## src/rtl/tsp_pkg.sv

```systemverilog
// Shared types and index helpers for the TSP path lock arbiter.
package tsp_pkg;
  localparam int PATH_LEN = 64;
  localparam int IDX_W    = 6;

  typedef enum logic {MODE_PAIR = 1'b0, MODE_ADJ = 1'b1} lock_mode_t;
  typedef enum logic {ST_RR = 1'b0, ST_AGED = 1'b1} arb_state_t;

  // Path positions wrap naturally in 6 bits; an offset of all-ones means -1.
  function automatic logic [IDX_W-1:0] idx_wrap(input logic [IDX_W-1:0] base,
                                                input logic [IDX_W-1:0] off);
    return base + off;
  endfunction
endpackage

```

## src/rtl/path_lock_arbiter_if.sv

```systemverilog
// Solver-side request/release bus and arbiter status outputs.
interface path_lock_arbiter_if
  import tsp_pkg::*;
#(
  parameter int N_REQ = 4
);
  logic                            flush;
  logic [N_REQ-1:0]                req_valid;
  logic [N_REQ-1:0]                req_mode;
  logic [N_REQ-1:0][IDX_W-1:0]     req_v1;
  logic [N_REQ-1:0][IDX_W-1:0]     req_v2;
  logic [N_REQ-1:0]                rel_valid;
  logic [N_REQ-1:0]                grant;
  logic [N_REQ-1:0]                err;
  logic [N_REQ-1:0]                held;
  logic [PATH_LEN-1:0]             lock_busy;
  logic [31:0]                     grant_count;

  modport master (
    output flush, req_valid, req_mode, req_v1, req_v2, rel_valid,
    input  grant, err, held, lock_busy, grant_count
  );

  modport slave (
    input  flush, req_valid, req_mode, req_v1, req_v2, rel_valid,
    output grant, err, held, lock_busy, grant_count
  );
endinterface

```

## src/rtl/lock_mask_gen.sv

```systemverilog
// Converts one solver request into the set of path positions it must lock.
module lock_mask_gen
  import tsp_pkg::*;
(
  input  logic                mode_i,
  input  logic [IDX_W-1:0]    v1_i,
  input  logic [IDX_W-1:0]    v2_i,
  output logic [PATH_LEN-1:0] mask_o,
  output logic                invalid_o
);
  localparam logic [IDX_W-1:0] MINUS1 = {IDX_W{1'b1}};
  localparam logic [IDX_W-1:0] PLUS1  = IDX_W'(1);

  always_comb begin
    mask_o    = '0;
    invalid_o = 1'b0;
    if (mode_i == MODE_ADJ) begin
      for (int k = 0; k < 4; k++) begin
        mask_o[idx_wrap(v1_i, IDX_W'(k))] = 1'b1;
      end
    end else begin
      mask_o[idx_wrap(v1_i, MINUS1)] = 1'b1;
      mask_o[v1_i]                   = 1'b1;
      mask_o[idx_wrap(v1_i, PLUS1)]  = 1'b1;
      mask_o[idx_wrap(v2_i, MINUS1)] = 1'b1;
      mask_o[v2_i]                   = 1'b1;
      mask_o[idx_wrap(v2_i, PLUS1)]  = 1'b1;
      // Equal or neighbouring pair vertices cannot form a 2-opt style swap.
      invalid_o = (v1_i == v2_i) || (v2_i == idx_wrap(v1_i, PLUS1)) ||
                  (v1_i == idx_wrap(v2_i, PLUS1));
    end
  end
endmodule

```

## src/rtl/path_lock_arbiter.sv

```systemverilog
// Atomic window lock manager: round-robin grant with an aging override.
module path_lock_arbiter
  import tsp_pkg::*;
#(
  parameter int N_REQ    = 4,
  parameter int MAX_WAIT = 15
) (
  input logic               clk,
  input logic               rst,
  path_lock_arbiter_if.slave bus
);
  localparam int OWN_W  = (N_REQ > 1) ? $clog2(N_REQ) : 1;
  localparam int WAIT_W = $clog2(MAX_WAIT + 1);
  localparam logic [WAIT_W-1:0] WAIT_MAX = WAIT_W'(MAX_WAIT);

  logic [PATH_LEN-1:0] mask [N_REQ];
  logic [N_REQ-1:0]    inv;

  for (genvar g = 0; g < N_REQ; g++) begin : g_mask
    lock_mask_gen u_mask (
      .mode_i   (bus.req_mode[g]),
      .v1_i     (bus.req_v1[g]),
      .v2_i     (bus.req_v2[g]),
      .mask_o   (mask[g]),
      .invalid_o(inv[g])
    );
  end

  arb_state_t          state_q, state_d;
  logic [OWN_W-1:0]    aged_q, aged_d;
  logic [OWN_W-1:0]    rr_q, rr_d;
  logic [N_REQ-1:0]    grant_q, grant_d;
  logic [N_REQ-1:0]    err_q, err_d;
  logic [N_REQ-1:0]    held_q, held_d;
  logic [PATH_LEN-1:0] lock_busy_q, lock_busy_d;
  logic [31:0]         cnt_q, cnt_d;
  logic [WAIT_W-1:0]   wait_q [N_REQ];
  logic [WAIT_W-1:0]   wait_d [N_REQ];
  logic [OWN_W-1:0]    owner_q [PATH_LEN];
  logic [OWN_W-1:0]    owner_d [PATH_LEN];

  logic [N_REQ-1:0]    elig, rel_act;
  logic [PATH_LEN-1:0] rel_pos, gmask;
  logic                win_vld;
  logic [OWN_W-1:0]    win;

  always_comb begin
    elig    = '0;
    err_d   = '0;
    win_vld = 1'b0;
    win     = '0;
    for (int i = 0; i < N_REQ; i++) begin
      elig[i]  = bus.req_valid[i] && !held_q[i] && !inv[i] &&
                 ((mask[i] & lock_busy_q) == '0);
      err_d[i] = bus.req_valid[i] && !held_q[i] && inv[i];
    end

    if (state_q == ST_RR) begin
      for (int k = 0; k < N_REQ; k++) begin
        if (!win_vld && elig[(int'(rr_q) + k) % N_REQ]) begin
          win_vld = 1'b1;
          win     = OWN_W'((int'(rr_q) + k) % N_REQ);
        end
      end
    end else if (elig[aged_q]) begin
      win_vld = 1'b1;
      win     = aged_q;
    end

    grant_d = win_vld ? (N_REQ'(1) << win) : '0;
    gmask   = win_vld ? mask[win] : '0;
    rel_act = bus.rel_valid & held_q;
    owner_d = owner_q;
    for (int p = 0; p < PATH_LEN; p++) begin
      rel_pos[p] = lock_busy_q[p] && rel_act[owner_q[p]];
      if (gmask[p]) owner_d[p] = win;
    end
    // Granted and released sets are disjoint, so both updates apply.
    lock_busy_d = (lock_busy_q & ~rel_pos) | gmask;
    held_d      = (held_q & ~rel_act) | grant_d;
    cnt_d       = cnt_q + 32'(win_vld);

    rr_d = rr_q;
    if (state_q == ST_RR && win_vld) begin
      rr_d = (win == OWN_W'(N_REQ - 1)) ? '0 : win + 1'b1;
    end

    for (int i = 0; i < N_REQ; i++) begin
      if (!bus.req_valid[i] || held_q[i] || inv[i] || grant_d[i]) begin
        wait_d[i] = '0;
      end else if (wait_q[i] != WAIT_MAX) begin
        wait_d[i] = wait_q[i] + 1'b1;
      end else begin
        wait_d[i] = wait_q[i];
      end
    end

    state_d = state_q;
    aged_d  = aged_q;
    if (state_q == ST_RR) begin
      for (int i = N_REQ - 1; i >= 0; i--) begin
        if (wait_d[i] == WAIT_MAX) begin
          state_d = ST_AGED;
          aged_d  = OWN_W'(i);
        end
      end
    end else if (win_vld || !bus.req_valid[aged_q]) begin
      state_d = ST_RR;
    end
  end

  always_ff @(posedge clk) begin
    if (rst) begin
      state_q     <= ST_RR;
      aged_q      <= '0;
      rr_q        <= '0;
      grant_q     <= '0;
      err_q       <= '0;
      held_q      <= '0;
      lock_busy_q <= '0;
      cnt_q       <= '0;
      for (int i = 0; i < N_REQ; i++) wait_q[i] <= '0;
      for (int p = 0; p < PATH_LEN; p++) owner_q[p] <= '0;
    end else if (bus.flush) begin
      state_q     <= ST_RR;
      grant_q     <= '0;
      err_q       <= '0;
      held_q      <= '0;
      lock_busy_q <= '0;
      cnt_q       <= '0;
      for (int i = 0; i < N_REQ; i++) wait_q[i] <= '0;
      for (int p = 0; p < PATH_LEN; p++) owner_q[p] <= '0;
    end else begin
      state_q     <= state_d;
      aged_q      <= aged_d;
      rr_q        <= rr_d;
      grant_q     <= grant_d;
      err_q       <= err_d;
      held_q      <= held_d;
      lock_busy_q <= lock_busy_d;
      cnt_q       <= cnt_d;
      wait_q      <= wait_d;
      owner_q     <= owner_d;
    end
  end

  assign bus.grant       = grant_q;
  assign bus.err         = err_q;
  assign bus.held        = held_q;
  assign bus.lock_busy   = lock_busy_q;
  assign bus.grant_count = cnt_q;
endmodule

```

## src/flat_wrapper.sv

```systemverilog
// flat-port wrapper written by rule: the top's interface ports become plain ports
module path_lock_arbiter_flat import tsp_pkg::*;
#(
  parameter int N_REQ    = 4,
  parameter int MAX_WAIT = 15
)
  (clk, rst, bus_flush, bus_req_valid, bus_req_mode, bus_req_v1, bus_req_v2, bus_rel_valid, bus_grant, bus_err, bus_held, bus_lock_busy, bus_grant_count);
  path_lock_arbiter_if #(.N_REQ(N_REQ)) bus_i ();
  input logic clk;
  input logic rst;
  input wire logic [$bits(bus_i.flush)-1:0] bus_flush;
  input wire logic [$bits(bus_i.req_valid)-1:0] bus_req_valid;
  input wire logic [$bits(bus_i.req_mode)-1:0] bus_req_mode;
  input wire logic [$bits(bus_i.req_v1)-1:0] bus_req_v1;
  input wire logic [$bits(bus_i.req_v2)-1:0] bus_req_v2;
  input wire logic [$bits(bus_i.rel_valid)-1:0] bus_rel_valid;
  output wire logic [$bits(bus_i.grant)-1:0] bus_grant;
  output wire logic [$bits(bus_i.err)-1:0] bus_err;
  output wire logic [$bits(bus_i.held)-1:0] bus_held;
  output wire logic [$bits(bus_i.lock_busy)-1:0] bus_lock_busy;
  output wire logic [$bits(bus_i.grant_count)-1:0] bus_grant_count;
  assign bus_i.flush = bus_flush;
  assign bus_i.req_valid = bus_req_valid;
  assign bus_i.req_mode = bus_req_mode;
  assign bus_i.req_v1 = bus_req_v1;
  assign bus_i.req_v2 = bus_req_v2;
  assign bus_i.rel_valid = bus_rel_valid;
  assign bus_grant = bus_i.grant;
  assign bus_err = bus_i.err;
  assign bus_held = bus_i.held;
  assign bus_lock_busy = bus_i.lock_busy;
  assign bus_grant_count = bus_i.grant_count;
  path_lock_arbiter #(.N_REQ(N_REQ), .MAX_WAIT(MAX_WAIT)) u_core (.clk(clk), .rst(rst), .bus(bus_i));
endmodule
```

## config.mk

```make
export PLATFORM = asap7
export DESIGN_NAME = path_lock_arbiter_flat
export DESIGN_NICKNAME = d
export VERILOG_FILES = /design/src/rtl/tsp_pkg.sv /design/src/rtl/path_lock_arbiter_if.sv /design/src/rtl/lock_mask_gen.sv /design/src/rtl/path_lock_arbiter.sv /design/src/flat_wrapper.sv
export SDC_FILE = /design/constraint.sdc
export NUM_CORES = 2
export LEC_CHECK = 0
export ABC_AREA = 1
export BUFFER_PORTS_ARGS = -buffer_cell BUFx2_ASAP7_75t_R
export CAP_MARGIN = 20
export CORE_AREA = 1 1 29.3 29.5
export CORNER = BC
export CTS_CLUSTER_DIAMETER = 40
export DETAILED_ROUTE_END_ITERATION = 12
export DIE_AREA = 0 0 30.3 30.5
export PLACE_DENSITY = 0.84
export SETUP_SLACK_MARGIN = 30.0
export SYNTH_ARGS = -nofsm -noshare
export SYNTH_HDL_FRONTEND = slang
export SYNTH_HIERARCHICAL = 1
export SYNTH_MINIMUM_KEEP_SIZE = 0
export SYNTH_SLANG_ARGS = --single-unit
```

## constraint.sdc

```tcl
# times in ps, capacitances in fF
create_clock -name clk -period 1210 [get_ports clk]
set_input_delay 181.5 -clock clk [delete_from_list [all_inputs] [get_ports clk]]
set_output_delay 181.5 -clock clk [all_outputs]
set_load 0.5 [all_outputs]
```

* After elaboration in Yosys (flattened, before gate mapping)
Cells that the tools add are included.
Storage, ports and cells: bits in registers 257, bits of input ports 63, output and inout port bits 108
Operators by class: add/sub/neg operators 33, $lt $le $gt $ge 134, eq/ne operators 21, shift operators 1, mux-type cells 254, bitwise gates (word level) 49, reduce and logical (&&, ||, !) cells 164
Operator list (number):
- OR 64 bit | 33
- 2-to-1 mux 64 bit | 7
- bitwise AND 64 bit | 5
- logical NOT 64 bit | 4
- less-than comparator 6 x 7 -> 1 bit (second input constant) | 32
- less-than comparator 2 x 3 -> 1 bit (second input constant) | 66
- demux 1 bit (select 6 bit) | 32
- >= comparator 6 x 1 -> 1 bit (second input constant) | 32
- binary-select mux 1 bit (select 2 bit) | 70
- binary-select mux 64 bit (select 2 bit) | 1
- 2-to-1 mux 1 bit | 124
- logical AND 1 bit | 116
- equality test 6 bit | 12
- inverter 64 bit | 1
- adder 6 x 1 -> 6 bit (second input constant) | 8
- adder 6 x 2 -> 6 bit (second input constant) | 8
- adder 6 bit (second input constant) | 8
- 2-to-1 mux 4 bit | 9
- adder 32 x 1 -> 32 bit | 1
- 2-to-1 mux 2 bit | 11
- logical OR 1 bit | 21
- adder 4 x 1 -> 4 bit (second input constant) | 4
- equality test 4 bit (second input constant) | 4
- logical NOT 1 bit | 16
- 17 further kinds | 31

* Depth between registers and ports, before layout
depth after elaboration 40, gate-level depth with buffers 33, mapped depth without buffers 30

* By module
The synthesis kept the hierarchy.
By module, submodules not included:
- path_lock_arbiter | instances 1, cells each 2766, area each 305.830 um^2, seq. area each 74.941 um^2
- lock_mask_gen (u_core.g_mask[1].u_mask ...) | instances 2, cells each 523, area each 52.605 um^2, seq. area each 0.000 um^2
- lock_mask_gen (u_core.g_mask[0].u_mask) | instances 1, cells each 522, area each 52.503 um^2, seq. area each 0.000 um^2
- lock_mask_gen (u_core.g_mask[3].u_mask) | instances 1, cells each 507, area each 50.928 um^2, seq. area each 0.000 um^2

* Least setup slack after synthesis
No wires, ideal clock.
path kind input port to flip-flop, start input port bus_req_v1[0], end register u_core/owner_q[100] in the netlist's numbering, library setup time 15.1 ps, arrival 585.8 ps, required time 1194.9 ps, slack 609.2 ps, stages on the path 28, path buffers 3, path through BUFx4f NAND2x1 NOR2x2 INVx4 NAND2x2 NAND2x1 OAI21x1 AO21x2 NAND2x1 NAND2x1 NOR2x1 NAND2x2 NOR2x1 NAND3x1 OAI21x1 NAND2x1 NAND2x2 INVx1 NAND2x1 NOR2x1 AOI21x1 AOI21x1 BUFx3 BUFx2 AO21x1 AOI21x1 OA21x2 OA21x2
RTL lines:
- start: declaration | line flat_wrapper.sv:14 | input wire logic [$bits(bus_i.req_v1)-1:0] bus_req_v1;
- end signal: assignment | line path_lock_arbiter.sv:143 | owner_q <= owner_d;
- end: declaration | line path_lock_arbiter.sv:39 | logic [OWN_W-1:0] owner_q [PATH_LEN];

==> results.json <==
{
  "status": "finished, violations left",
  "violations": "slew limit",
  "placed_cell_area_um2": 511.0,
  "syn_area_um2": 514.5,
  "layout-drive-gt1-share": 0.2598,
  "dpl.hpwl_mm": 13.56,
  "gp_congestion": 0.7581,
  "row_count": 105,
  "netlist_instances": 4841,
  "route.m3.wl_mm": 7.483,
  "layout_min_cycle_time_ps": 962.1,
  "peakVddDrop_mv": 7.521,
  "seq_area_frac_synth": 0.1457,
  "max_freq_mhz": 1039,
  "ys.flop_type": "DFFHQNx1",
  "grt_pass1_vias": 38410,
  "drt_pass1_iterations": 8,
  "grt_max_degree": 93,
  "io_buffers": 170,
  "grt_pass1_wl_mm": 24.07,
  "viasPerCell": 9.174,
  "fin_area_um2": 516.6,
  "diodes": 0,
  "synthArstFlopShare": 0,
  "routed_wl_mm": 17.19,
  "synthTopCellsByArea": "NAND2x1, DFFHQNx1, OA21x2",
  "clock_skew_ps": 8.276,
  "maxCapViolations": 0,
  "utilization": 0.6453,
  "antenna_left": 0,
  "clock_latency_ps": 68,
  "cts_buffers": 14,
  "yosys-top-cells-count": "NAND2x1, OA21x2, INVx1",
  "cts.clk_slew.worst_paths_ps": 15,
  "fin_nets": 4853,
  "end_kind": "register",
  "synth_top_cell_by_area": "NAND2x1",
  "start_kind": "primary input",
  "vias": 46410,
  "rsz0062_at_grt": "false",
  "fin_crit_sh": 0.7951,
  "wl_per_cell_um": 3.398,
  "worst-path-max-fanout": 52,
  "cp_data_arrival_time_ps": 1013,
  "dp_slack_ps": 242.0,
  "synth_top_area_frac": 0.1722,
  "cts.repair.resized": 0,
  "syn_area_per_cell_um2": 0.1063,
  "slew_violations": 83,
  "hold_path_class": "reg -> reg",
  "hold_viol": 0,
  "drc_errors": 0,
  "setup_violations": 0,
  "holdBufCountCts": 0,
  "cts_tree": "built",
  "ios": 171,
  "wl_m2_mm": 4.762,
  "drtIter0Drc": 1219,
  "grt_overflow": 0,
  "power.density_mw_per_mm2": 5655,
  "clock_sinks": 257,
  "syn_to_final_growth_pct": 0.4195,
  "finalWorstSetupSlack_ps": 247.9,
  "leakage_nw": 364.3,
  "critPathKind": "in -> reg",
  "grt_usage": 0.2138,
  "yosysWarnings": 37,
  "tns_ps": 0,
  "core_area_um2": 800.7,
  "m4_wirelength_mm": 3.667,
  "die_h_um": 30.50,
  "die_w_um": 30.30,
  "yosysMostFrequentCell": "NAND2x1",
  "synth_cell_types": 52,
  "cts_root_buf": "BUFx8",
  "htreeDepth": 1,
  "cts_buffer_depth": 3,
  "synth_fp_nets": 4904,
  "cts_setup_buffers": 0,
  "required_ps": 1261,
  "n_fill_cell": 4493,
  "die_area_um2": 924.2,
  "start_util": 0.6426,
  "worst_pin_slew_ps": 376.1,
  "slew-limit-headroom": -0.1755,
  "ys_ff_latch": 257
}
## critical path, cell delays in order
cell,delay [ps]
BUFx2,61
INVx2,101
NOR2x1,48
AO21x1,30
AO21x1,17
AO21x1,20
NAND2x1,16
NAND2x1,13
INVx1,8
AND4x1,24
NAND3x1,9
OAI21x1,16
NAND2x2,17
NAND2x2,17
AOI21x1,13
NAND2x1,20
OAI21x1,11
OAI21x1,93
NOR2x2,104
BUFx3,54
AOI22x1,21
AOI21x1,16
OA21x2,23
NOR2x1,7
## per-stage QoR
stage	instances	hold WS, ps	power (mW)
floorplan	4841	37.00	2.415
CTS	5059	40.62	2.828
global route	5059	42.57	2.945
detailed placement	5037	40.40	2.595
global placement	5037	38.50	2.576
finish	5059	40.22	2.922
## power breakdown
part	switching, mW	internal [mW]	total [mW]
Sequential	0.0973	0.461	0.558
Clock	0.124	0.119	0.243
Combinational	1.43	0.690	2.12
Total	1.65	1.27	2.92
## state kept, by name (all words and copies together) (netlist names)
register,cells
u_core/aged_q,2
u_core/bus.held,4
u_core/bus.err,4
u_core/state_q,1
u_core/bus.grant_count,32
u_core/rr_q,2
u_core/bus.lock_busy,64
u_core/bus.grant,4
u_core/wait_q,16
u_core/owner_q,128
## cell families (layout without fill, tap and decap cells)
kind of cell / Yosys count / after routing / share of synthesized area
AOI/OAI and AO/OA: 1630 / 1630 / 0.3524
and+or+nand+nor: 2054 / 2054 / 0.3790
xor gates and xnor gates: 48 / 48 / 0.01499
DFF: 257 / 257 / 0.1457
buffers and inverters: 852 / 807 / 0.1080
## final timing paths
kind                                                             from                                     to  slack (ps)  cells after the start
worst max-delay path                                  bus_req_mode[3]       u_core/owner_q[121]$_SDFFE_PP0P_         248                     24
worst min-delay path            u_core/bus.grant_count[28]$_SDFF_PP0_  u_core/bus.grant_count[28]$_SDFF_PP0_          40                      1
worst max register to register            u_core/rr_q[0]$_SDFFE_PP0P_        u_core/owner_q[63]$_SDFFE_PP0P_         546                     16
worst min register to register  u_core/bus.grant_count[28]$_SDFF_PP0_  u_core/bus.grant_count[28]$_SDFF_PP0_          40                      1
## cell usage in the layout, fill, tap and decap left out, types with 13 or more instances in the layout
cell / synthesis / final
NAND2x2: 56 / 56
INVx1: 460 / 458
AO22x1: 20 / 20
DFFHQNx1: 257 / 257
NOR2x2: 58 / 59
AO21x1: 351 / 351
BUFx3: 43 / 13
OAI22x1: 76 / 76
NOR2x1: 434 / 433
OAI21x1: 174 / 174
OR2x2: 14 / 14
NAND2x1: 1013 / 1013
XNOR2x2: 21 / 21
AND2x4: 17 / 17
INVx3: 59 / 60
INVx2: 52 / 53
AOI21x1: 270 / 270
XOR2x2: 26 / 26
INVx4: 18 / 18
OA22x2: 19 / 19
AOI22x1: 131 / 131
OA21x2: 477 / 477
NAND3x1: 62 / 62
AO32x1: 16 / 16
NOR3x1: 19 / 19
AND4x1: 44 / 44
OA211x2: 62 / 62
AND3x1: 187 / 187
AND2x2: 126 / 126
BUFx2: 127 / 171
## metal layers
metal | vias up | share of wire | GRT usage
M1 | 15980 | - | -
M2 | 23800 | 0.28 | 0.4429
M6 | 19 | 0.0073 | 0.004818
M7 | - | 0.0023 | 0.004039
M4 | 904 | 0.21 | 0.1289
M3 | 5590 | 0.44 | 0.3990
M5 | 119 | 0.065 | 0.07666
## area by class of cell
type / count / area (µm²) / area share
inverter: 597 / 30.05 / 0.05816
sequential: 257 / 74.94 / 0.1451
timing repair buffer: 188 / 14.26 / 0.02760
clock buffer: 19 / 5.030 / 0.009736
multi-input combinational: 3732 / 384.0 / 0.7434
tap: 263 / 7.669 / 0.01484
clock inverter: 3 / 0.6415 / 0.001242
No activity file was read; power rests on OpenSTA's default activity.
